<file path="src/rtl/screen_pkg.sv">
// Shared screen constants: palette indices, grid size and renderer FSM states.
package screen;
  localparam int GRID_N = 9;

  localparam logic [3:0] COL_GRID  = 4'd7;
  localparam logic [3:0] COL_DIGIT = 4'd15;
  localparam logic [3:0] COL_BG    = 4'd1;

  typedef enum logic [1:0] {R_IDLE, R_DRAW, R_FIN} rend_state;
endpackage

</file>
<file path="src/rtl/digit_glyph_rom.sv">
// 8x8 digit font, one row per lookup; bit 7 is the leftmost pixel.
module digit_glyph_rom (
  input  logic [3:0] digit,
  input  logic [2:0] gy,
  output logic [7:0] row_bits
);
  logic [63:0] glyph;

  always_comb begin
    glyph = '0;
    case (digit)
      4'd1: glyph = 64'h1838181818187E00;
      4'd2: glyph = 64'h3C66060C30607E00;
      4'd3: glyph = 64'h3C66061C06663C00;
      4'd4: glyph = 64'h0C1C3C6C7E0C0C00;
      4'd5: glyph = 64'h7E607C0606663C00;
      4'd6: glyph = 64'h3C607C6666663C00;
      4'd7: glyph = 64'h7E060C1830303000;
      4'd8: glyph = 64'h3C66663C66663C00;
      4'd9: glyph = 64'h3C66663E060C3800;
      default: glyph = '0;
    endcase
    // row 0 sits in the top byte
    row_bits = glyph[{3'd7 - gy, 3'b000} +: 8];
  end
endmodule

</file>
<file path="src/rtl/cell_renderer.sv">
// Rasterises one board cell (border, background, digit glyph) into framebuffer writes.
module cell_renderer
  import screen::*;
#(
  parameter int H_RES   = 320,
  parameter int V_RES   = 240,
  parameter int X0      = 16,
  parameter int Y0      = 16,
  parameter int CELL_PX = 16,
  parameter int COL_W   = 4,
  localparam int AW     = $clog2(H_RES * V_RES)
) (
  input  logic             clk,
  input  logic             rst,
  input  logic             start_cell,
  input  logic [3:0]       cell_row,
  input  logic [3:0]       cell_col,
  input  logic [3:0]       cell_data,
  output logic             fb_we,
  output logic [AW-1:0]    fb_addr,
  output logic [COL_W-1:0] fb_wdata,
  input  logic             fb_ready,
  output logic             busy,
  output logic             done
);
  localparam int PW  = $clog2(CELL_PX);
  localparam int OFF = (CELL_PX - 8) / 2;
  localparam logic [PW-1:0] LAST = PW'(CELL_PX - 1);

  rend_state state, state_nxt;
  logic [PW-1:0] px, py;
  logic [3:0]    row_q, col_q, data_q;

  always_ff @(posedge clk) begin
    if (rst) begin
      state  <= R_IDLE;
      px     <= '0;
      py     <= '0;
      row_q  <= '0;
      col_q  <= '0;
      data_q <= '0;
      busy   <= 1'b0;
    end else begin
      state <= state_nxt;
      case (state)
        R_IDLE: if (start_cell) begin
          row_q  <= cell_row;
          col_q  <= cell_col;
          data_q <= cell_data;
          px     <= '0;
          py     <= '0;
          busy   <= 1'b1;
        end
        R_DRAW: if (fb_ready) begin
          px <= (px == LAST) ? '0 : px + 1'b1;
          if (px == LAST) py <= py + 1'b1;
        end
        R_FIN:   busy <= 1'b0;
        default: busy <= 1'b0;
      endcase
    end
  end

  always_comb begin
    state_nxt = state;
    fb_we     = 1'b0;
    done      = 1'b0;
    case (state)
      R_IDLE: if (start_cell)
        state_nxt = (cell_row >= 4'(GRID_N) || cell_col >= 4'(GRID_N)) ? R_FIN : R_DRAW;
      R_DRAW: begin
        fb_we = 1'b1;
        if (fb_ready && px == LAST && py == LAST) state_nxt = R_FIN;
      end
      R_FIN: begin
        done      = 1'b1;
        state_nxt = R_IDLE;
      end
      default: state_nxt = R_IDLE;
    endcase
  end

  // Address and colour derive purely from registered state, so they hold while stalled.
  logic [AW-1:0] x, y;
  logic [7:0]    row_bits;
  logic [2:0]    gx;
  logic          in_win, is_digit;
  logic [COL_W-1:0] colour;

  assign x = AW'(X0) + AW'(col_q) * AW'(CELL_PX) + AW'(px);
  assign y = AW'(Y0) + AW'(row_q) * AW'(CELL_PX) + AW'(py);

  assign in_win   = int'(px) >= OFF && int'(px) < OFF + 8 &&
                    int'(py) >= OFF && int'(py) < OFF + 8;
  assign is_digit = data_q >= 4'd1 && data_q <= 4'd9;
  assign gx       = 3'(px - PW'(OFF));

  digit_glyph_rom u_rom (
    .digit    (data_q),
    .gy       (3'(py - PW'(OFF))),
    .row_bits (row_bits)
  );

  always_comb begin
    colour = COL_W'(COL_BG);
    if (px == '0 || py == '0)                              colour = COL_W'(COL_GRID);
    else if (in_win && is_digit && row_bits[3'd7 - gx])    colour = COL_W'(COL_DIGIT);
  end

  assign fb_addr  = fb_we ? y * AW'(H_RES) + x : '0;
  assign fb_wdata = fb_we ? colour : '0;
endmodule

</file>
<file path="config.mk">
export PLATFORM = asap7
export DESIGN_NAME = cell_renderer
export DESIGN_NICKNAME = d
export VERILOG_FILES = /design/src/rtl/screen_pkg.sv /design/src/rtl/digit_glyph_rom.sv /design/src/rtl/cell_renderer.sv
export SDC_FILE = /design/constraint.sdc
export NUM_CORES = 1
export LEC_CHECK = 0
export BUFFER_PORTS_ARGS = -buffer_cell BUFx4_ASAP7_75t_R
export CAP_MARGIN = 5
export CORE_MARGIN = 1.2
export CORE_UTILIZATION = 50
export CORNER = WC
export CTS_CLUSTER_DIAMETER = 15
export CTS_CLUSTER_SIZE = 8
export DETAILED_ROUTE_END_ITERATION = 6
export GPL_ROUTABILITY_DRIVEN = 0
export PLACE_DENSITY = 0.79
export SYNTH_ARGS = -nofsm -noshare
export SYNTH_HDL_FRONTEND = slang
export SYNTH_SLANG_ARGS = --single-unit
</file>
<file path="constraint.sdc">
# times in ps, capacitances in fF
create_clock -name clk -period 850 [get_ports clk]
set_input_delay 42.5 -clock clk [delete_from_list [all_inputs] [get_ports clk]]
set_output_delay 42.5 -clock clk [all_outputs]
set_load 5 [all_outputs]
</file>
Word-level counts from Yosys, hierarchy flattened
Memory sizes are Yosys's and may differ from the RTL's. A register that Yosys moved wholly into a read port is not among the register bits.
Cells that the tools add are included.
- bits in registers: 23
- bits in latches: 0
- memory bits (writable): 0
- bits in read-only memories: 672
- input bits: 16
- output and inout port bits: 24
- memories: 1
- memories (name ; words ; width ; rd ports ; clocked after Yosys merged registers in ; wr ports ; RTL line ; RTL):
    (name not given) ; 16 ; 42 ; 1 ; 1 ; 0 ; digit_glyph_rom.sv:11 ; case (digit)
- add/sub/neg operators: 11
- $mul: 1
- div/mod/pow operators: 0
- magnitude comparators: 9
- equal/unequal tests: 8
- shift-type cells: 1
- mux-type cells: 23
- bitwise logic cells: 1
- reductions and logical operators: 19
- operator list (operator ; number):
    64-bit by 7-bit indexed part select with 8-bit output ; 1
    4-bit 2-to-1 mux ; 10
    9-bit by 4-bit adder with 10-bit output ; 2
    5-bit by 8-bit adder with 9-bit output (first input constant) ; 2
    17-bit by 10-bit adder with 17-bit output ; 1
    17-bit 2-to-1 mux ; 1
    4-bit one-hot mux with 2 select lines ; 2
    10-bit by 3-bit multiplier with 11-bit output (second input constant) ; 1
    4-bit by 1-bit adder with 4-bit output (second input constant) ; 2
    4-bit equality test (second input constant) ; 2
    4-bit by 3-bit >= comparator with 1-bit output (second input constant) ; 2
    4-bit >= comparator (second input constant) ; 2
    1-bit logical AND ; 8
    4-bit logical NOT ; 2
    4-bit < comparator (second input constant) ; 2
    2-bit inequality test (second input constant) ; 4
    2-bit 2-to-1 mux ; 3
    2-bit AND reduction ; 3
    3-bit subtractor (first input constant) ; 2
    3-bit subtractor (second input constant) ; 2
    4-bit by 1-bit >= comparator with 1-bit output (second input constant) ; 1
    4-bit less-or-equal comparator (second input constant) ; 1
    3-bit by 4-bit < comparator with 1-bit output (second input constant) ; 1
    1-bit 2-to-1 mux ; 4
    other kinds (11) ; 12

Depth between registers and ports, before layout
Gate-level depths: netlist of run 1.
- word-level depth: 9
- depth in mapped cells: 11

Modules after synthesis
From an unflattened synthesis of run 1, not the netlist that was laid out.
- cell total of the unflattened synthesis: 390
- area total of the unflattened synthesis: 44.148 um^2
- modules (own cells, without submodules) (module ; times used ; cells each ; area an instance (um^2) ; seq. area each (um^2)):
    cell_renderer ; 1 ; 255 ; 29.729 ; 6.707
    digit_glyph_rom ; 1 ; 135 ; 14.420 ; 0.000

Worst setup path after synthesis of run 1
No wires, ideal clock.
- path type: reg2out
- start point: register py[0]
- end point: output fb_addr[14]
- arrival time: 622.4 ps
- path slack: 185.1 ps
- cell stages (with the launch flop): 11
- buffers on the path: 2
- cells stage by stage: DFFHQNx1 > BUFx2 > MAJx2 > OA22x2 > BUFx2 > OR4x1 > AND4x1 > FAx1 > OA211x2 > XOR2x2 > AND2x2
- longest elaborated chain between the ends: 4
- ends and longest elaborated chain (element ; RTL line ; RTL):
    start, declared ; cell_renderer.sv:31 ; logic [PW-1:0] px, py;
    start signal, assigned ; cell_renderer.sv:56 ; if (px == LAST) py <= py + 1'b1;
    9-bit by 4-bit adder with 10-bit output ; cell_renderer.sv:91 ; assign y = AW'(Y0) + AW'(row_q) * AW'(CELL_PX) + AW'(py);
    10-bit by 3-bit multiplier with 11-bit output ; cell_renderer.sv:110 ; assign fb_addr = fb_we ? y * AW'(H_RES) + x : '0;
    17-bit by 10-bit adder with 17-bit output ; cell_renderer.sv:110 ;
    17-bit 2-to-1 mux ; cell_renderer.sv:110 ;
    end, declared ; cell_renderer.sv:20 ; output logic [AW-1:0] fb_addr,
No other way between the ends.

Final worst setup path of run 1
- start point: register row_q[0]
- end point: output fb_addr[14]
- longest elaborated chain between the ends: 5
- ends and longest elaborated chain (element ; RTL line ; RTL):
    start, declared ; cell_renderer.sv:32 ; logic [3:0] row_q, col_q, data_q;
    start signal, assigned ; cell_renderer.sv:47 ; row_q <= cell_row;
    5-bit by 8-bit adder with 9-bit output ; cell_renderer.sv:91 ;
    9-bit by 4-bit adder with 10-bit output ; cell_renderer.sv:91 ;
    10-bit by 3-bit multiplier with 11-bit output ; cell_renderer.sv:110 ;
    17-bit by 10-bit adder with 17-bit output ; cell_renderer.sv:110 ;
    17-bit 2-to-1 mux ; cell_renderer.sv:110 ;
No other way between the ends.

==> results.md, run 1 <==
* Worst-path clk slew at between 80 and 90 ps
* Final Cycle Share at 94.6%
* Worst Hold Class: in -> reg
* Clk Latency, worst-skew pair at just over 90 ps
* RSZ-0062 raised after global routing: no
* Internal power at between 100 and 150 uW
* Critical Path Sink Type: output pin
* Core Region at about 100 um2
* Synth cell types at 40
* WL M3 at 499 um
* Setup TNS at 0 ps
* Routed M2 length at about 360 um
* Critical R2R Launch: state[1]
* Worst Path Required at 808 ps
* Reg power frac at between 40% and 50%
* Total track usage at 7.12%
* Maxcap violations at 0
* Die Area at ~160 um2
* CTS Buf Count at 5
* Post-route cell area at 59.1 um2
* Fmax at 1240 MHz
* Synth Register Bits at 56
* Die Y at ~13 um
* First-pass GRT wire length at 1.57 mm
* Part of the power in combinational logic at a little under a third
* Final nets at ~500
* H-tree levels at 2
* Final WL at approximately 950 um
* Setup bufs post-CTS at 0
* CP Launch Point: row_q[0]
* Sw power at 50.5 uW
* Area contributors post-synth: DFFHQNx1 (30%), AND2x2 (5.3%), NAND2x1 (5.3%), AO21x1 (4.7%), OA21x2 (4.5%)
* CTS tree: done
* Starting Density at between 50% and 60%
* Clock Sinks at 56
* Area share of the largest cell type after synthesis at between 30% and 40%
* Overall power at ~170 uW
* Synth-to-layout area growth at 9.33%
* R2R Path End: u_rom.glyph[22]
* PwrDens at about 2900 mW/mm2
* Net Sw Frac at ~30%
* Drt initial violations at 56
* Grt ovf at 0
* Async SR Flop Fraction at 0%
* Worst-path fanout max at 16
* Ant. Diodes at 0
* Top FF cell, synth: DFFHQNx1
* Setup Crit Path Kind: reg -> out
* Wire length per cell at roughly 1.8 um
* Non-Filler Instances at between 500 and 600
* Critical Path End: fb_addr[14]
* Clock Tree Root: BUFx2
* Share of layout cells above drive strength 1 at between 40% and 50%
* Final Hold Fails at 0
* Final HPWL DP at around 740 um
* Static leakage at approximately 0.77 uW
* Placement row count at 37
* Max Buffers Root-to-Sink at 2
* Worst setup margin at approximately 46 ps
* Status: finished, final reports clean
* Post-place setup slack at between 100 and 150 ps
* Seq/Total Area, Yosys at between 30% and 40%
* Peak VDD IR at approximately 1.1 mV
* Total placed cells including tap cells at 520
* Post-Synthesis Cells at 443
* DR vias at ~3700
* Tightest Pin Transition at between 200 and 250 ps
* Die Wd at between 10 and 15 um
* Clock Skews at ~12 ps
* Crit path launch type: flop
* Vias per cell at 6.91
* Antenna Nets Post-Route at 0
* Mapped Area at 54.0 um2
* Worst R2R Setup Slack at 148 ps
* Worst rel slew slack at roughly 22%
* Syn_area_per_cell at approximately 0.12 um2
* Number of port buffers at 39
* Endpoints failing setup at 0
* Max-slew violations at 0
* Path depth of the worst reg2reg path at 8
* Final min period at just over 800 ps
* Synth warn at 1
* TritonRoute pass-1 iters at 4
* Number of global-route vias before repair at approximately 3400
* Area post-placement at between 50 and 60 um2
* Clock power share at between 20% and 30%
* Drt drc at 0
* Routed wl M4 at 66 um
* I/O Pins at 40
* Dominant cell type by area after synthesis: DFFHQNx1
* Syn_nets at roughly 460
* Arrival time worst endpoint at between 700 and 800 ps
* Largest net degree at the start of global routing at 26
[cells by family (layout without fill, tap and decap cells)]
group	Yosys count	in the layout	synth area share, %
and+or+nand+nor	175	175	30.0
AOI/OAI and AO/OA	100	100	20.5
buffers and inverters	81	104	9.77
xor gates and xnor gates	23	23	6.93
adders and majority gates	8	8	2.62
DFF	56	56	30.2
[critical path: stages (launching register included)]
cell	delay, ps
DFFHQNx2	158
OR2x2	56
OA22x2	50
OR4x1	70
AND4x1	35
FAx1	85
OA211x2	89
XOR2x2	54
AND2x2	27
BUFx4	42
[state kept, by name, indices dropped and copies added, names as in the netlist]
name and flops:
col_q 4, py 4, u_rom.glyph 33, px 4, busy 1, row_q 4, state 2, data_q 4
[cell usage after synthesis, types with 7 or more instances]
cell type  count
AND4x1        10
NOR2x1        22
AND2x2        33
DFFHQNx1      56
AO21x1        29
XNOR2x2       12
BUFx2         32
OR4x1          8
INVx1         32
OA211x2       18
OR2x2         11
OR3x1         24
NAND2x1       33
XOR2x2         7
BUFx3          9
AND3x1        25
OA21x2        24
[per-layer routing]
metal,up-vias,global-route usage (%),share of wire [%]
M2,2022,16.0,38
M5,0,1.92,2.6
M4,26,1.67,6.9
M1,1519,-,-
M7,-,0,0
M6,0,0,0
M3,164,14.9,52
[placed cells by master (no fill, tap or decap), drive strengths merged, types with 4 or more instances in the layout]
cell	instances
OR2	11
OR4	8
INV	39
DFFHQN	56
AO32	4
XOR2	7
FA	5
NOR2	22
AND2	33
OR3	25
AND4	10
NAND2	33
AND3	26
BUF	65
AO21	32
OA21	24
XNOR2	16
OA211	18
AOI21	6
[what timing repair did]
action | in CTS | in global routing
gates resized for setup | 0 | 1
hold buffers | 11 | 1
setup endpoints to repair | 0 | 1
hold endpoints to repair | 14 | 1
[power groups by stage]
stage | clock network (uW) | logic (uW) | registers [uW]
3_5_place_dp | 0 | 52.7 | 82.4
5_1_grt | 37.6 | 56.0 | 80.6
3_3_place_gp | 0 | 52.3 | 82.3
6_report | 35.8 | 53.4 | 79.9
2_1_floorplan | 0 | 49.5 | 80.3
4_1_cts | 35.7 | 53.5 | 79.9
[cell type report]
type,instances,area (um2)
Multi-Input combinational cell,306,32.4
Fill cell,525,43.9
Clock buffer,6,0.802
Sequential cell,56,16.3
Timing Repair Buffer,59,5.44
Tap cell,74,2.16
Clock inverter,2,0.190
Inverter,37,1.72
[how the worst min path moves through the flow]
stage                     slack [ps]  cells after the start  startpoint        to
after global placement            88                      2         rst     px[1]
after CTS                          2                      4    fb_ready     px[0]
after detailed placement          89                      2         rst     px[1]
after global routing               5                      3  start_cell  state[1]
after floorplan                   73                      3    fb_ready     px[0]
final                             13                      3  start_cell  state[1]
[metrics by stage]
stage	hold slack, ps	util, %
CTS	1.86	57.3
global route	5.20	57.4
global placement	88.4	55.5
detailed placement	89.4	55.5
floorplan	72.9	-
finish	13.1	57.4
Note: power is estimated with default switching activity, not from simulation.
==> inputs of run 2 (changes only) <==
MAX_ROUTING_LAYER = M5   (was unset)
==> run 2 against run 1 <==
Total power grew 5.1%. Highest routed layer unchanged. Maximum frequency rose by 0.79%. Count of clock-buffer cells in the layout is 1 higher. Critical path type unchanged.
==> results.md, run 2 (synthesis results as in run 1) <==
* TritonRoute pass-1 iters at 3 (-1)
* Largest register FFs at 33 (unchanged)
* Clock power share at 24.8% (+3.7 points)
* Routed M2 length at 366 um (+1.4%)
* Number of port buffers at 39 (unchanged)
* Register area at 16.3 um2 (unchanged)
* Area of the multi-input gates at 32.4 um2 (unchanged)
* PwrDens at 2990 mW/mm2 (+4.5%)
* Vias per cell at 6.99 (+1.2%)
* Crit path launch type: flop
* First-pass GRT wire length at 1.62 mm (+3.3%)
* Final Cycle Share at 93.9% (-0.74 points)
* Clk Latency, worst-skew pair at 92 ps (-2 ps)
* WL M3 at 501 um (+0.40%)
* Number of global-route vias before repair at 3487 (+2.0%)
* Tightest Pin Transition at 244 ps (-4.03 ps)
* Total track usage at 9.56% (+2.4 points)
* Cells on Worst Hold Path at 3 (unchanged)
* Maxcap violations at 0 (unchanged)
* Starting Density at 52.5% (unchanged)
* Die Wd at 12.8 um (unchanged)
* Worst Hold Launch: start_cell
* Most frequent cells in the layout: DFFHQNx1 (55), BUFx4 (39), NAND2x1 (33), AND2x2 (33), INVx1 (32)
* Overall power at 178 uW (+5.1%)
* CTS tree: done
* Share of layout cells above drive strength 1 at 41.0% (unchanged)
* Clock Sinks at 56 (unchanged)
* Critical Path Sink Type: output pin
* Drt initial violations at 55 (-1.8%)
* Antenna Nets Post-Route at 0 (unchanged)
* Hold Slack at 12.4 ps (-0.639 ps)
* Fmax at 1250 MHz (+0.79%)
* Worst rel slew slack at 23.7% (+1.3 points)
* Max Buffers Root-to-Sink at 2 (unchanged)
* Final nets at 486 (unchanged)
* Setup Crit Path Kind: reg -> out
* RSZ-0062 raised after global routing: no
* DR vias at 3777 (+1.2%)
* Endpoints failing setup at 0 (unchanged)
* Grt ovf at 0 (unchanged)
* Sw power at 50.4 uW (-0.15%)
* Final WL at 974 um (+2.3%)
* Internal power at 127 uW (+7.4%)
* Die Area at 164 um2 (unchanged)
* Worst Path Required at 808 ps (about the same)
* Commonest non-fill, non-tap cell in the layout: DFFHQNx1
* Setup TNS at 0 ps (unchanged)
* Core Region at 103 um2 (unchanged)
* Clock Skews at 9.92 ps (-1.90 ps)
* CTS Buf Count at 5 (unchanged)
* H-tree levels at 2 (unchanged)
* Arrival time worst endpoint at 755 ps (-6 ps)
* Final Hold Fails at 0 (unchanged)
* Synth-to-layout area growth at 9.98%
* Final min period at 798 ps (-6.33 ps)
* Peak VDD IR at 1.58 mV (+47%)
* Filler cell count at 511 (-2.7%)
* Worst Hold Class: in -> reg
* Largest net degree at the start of global routing at 26 (unchanged)
* Critical R2R Launch: state[1]
* Worst-path clk slew at 79 ps (-2 ps)
* Path depth of the worst reg2reg path at 8 (unchanged)
* Hold EP: state[1]
* Static leakage at 0.778 uW (+1.1%)
* Worst-path fanout max at 16 (unchanged)
* Status: finished, final reports clean
* R2R Path End: u_rom.glyph[17]
* Drt drc at 0 (unchanged)
* Worst R2R Setup Slack at 139 ps (-8 ps)
* Routed wl M4 at 78 um (+18%)
* Die Y at 12.8 um (unchanged)
* I/O Pins at 40 (unchanged)
* Reg power frac at 45.0% (-2.3 points)
* Wire length per cell at 1.80 um (+2.3%)
* Part of the power in combinational logic at 30.2% (-1.4 points)
* Clock Tree Root: BUFx2
* Ant. Diodes at 0 (unchanged)
* Final HPWL DP at 744 um (+0.68%)
* Net Sw Frac at 28.4% (-1.5 points)
* Max-slew violations at 0 (unchanged)
* Placement row count at 37 (unchanged)
==> run 2: cell count changes in the layout (fill, tap and decap cells not counted), sizes merged <==
cell	before	now
BUF	65	66
INV	39	38
==> run 2: final cells by class <==
cell class / instances / area share (%)
Multi-Input combinational cell: 306 / 54.6
Sequential cell: 56 / 27.5
Timing Repair Buffer: 59 / 9.15
Tap cell: 74 / 3.63
Inverter: 37 / 2.89
Clock buffer: 7 / 2.08
Clock inverter: 1 / 0.172
==> run 2: through the flow <==
stage / util (%) / cells / setup WS [ps] / instance area [um2]
after global routing: 57.7 / 540 / 18.7 / 59.4
after floorplan: - / 443 / 185 / 54.0
final: 57.7 / 540 / 52.2 / 59.4
after detailed placement: 55.5 / 520 / 145 / 57.2
after global placement: 55.5 / 520 / 160 / 57.2
after CTS: 57.6 / 539 / 25.3 / 59.4
==> run 2: worst max-delay path by stage <==
stage,startpoint,endpoint
global placement,row_q[0],fb_addr[14]
floorplan,py[0],fb_addr[14]
global route,row_q[1],fb_addr[14]
detailed placement,row_q[0],fb_addr[14]
CTS,row_q[0],fb_addr[14]
finish,row_q[0],fb_addr[14]
==> run 2: worst max-delay path, cell delays in order, from the launching register on <==
cell,delay (ps)
DFFHQNx2,157
OR2x2,56
OA22x2,49
OR4x1,70
AND4x1,36
FAx1,82
OA211x2,88
XOR2x2,54
AND2x2,27
BUFx4,42
==> run 2: per-layer routing <==
| metal | vias up | global-route usage, % | part of all wire [%] |
|---|---|---|---|
| M1 | 1522 | - | - |
| M2 | 2037 | 16.5 | 38 |
| M3 | 193 | 15.2 | 51 |
| M4 | 25 | 1.98 | 8.0 |
| M5 | 0 | 1.99 | 2.9 |
| M6 | 0 | - | 0 |
| M7 | - | - | 0 |
==> run 2: what timing repair did <==
item	4_1_cts	5_1_grt
resized for setup	0	1
hold buffers	11	1
setup buffers	0	0
setup endpoints to repair	0	1
hold endpoints to repair	15	1
==> run 2: power by group through the flow <==
stage,Clock (uW),Combinational (uW),Sequential [uW]
after floorplan,0,49.5,80.3
after global placement,0,52.3,82.3
after detailed placement,0,52.8,82.4
after CTS,44.6,53.6,79.9
after global routing,46.4,56.2,80.6
final,44.2,53.7,79.9
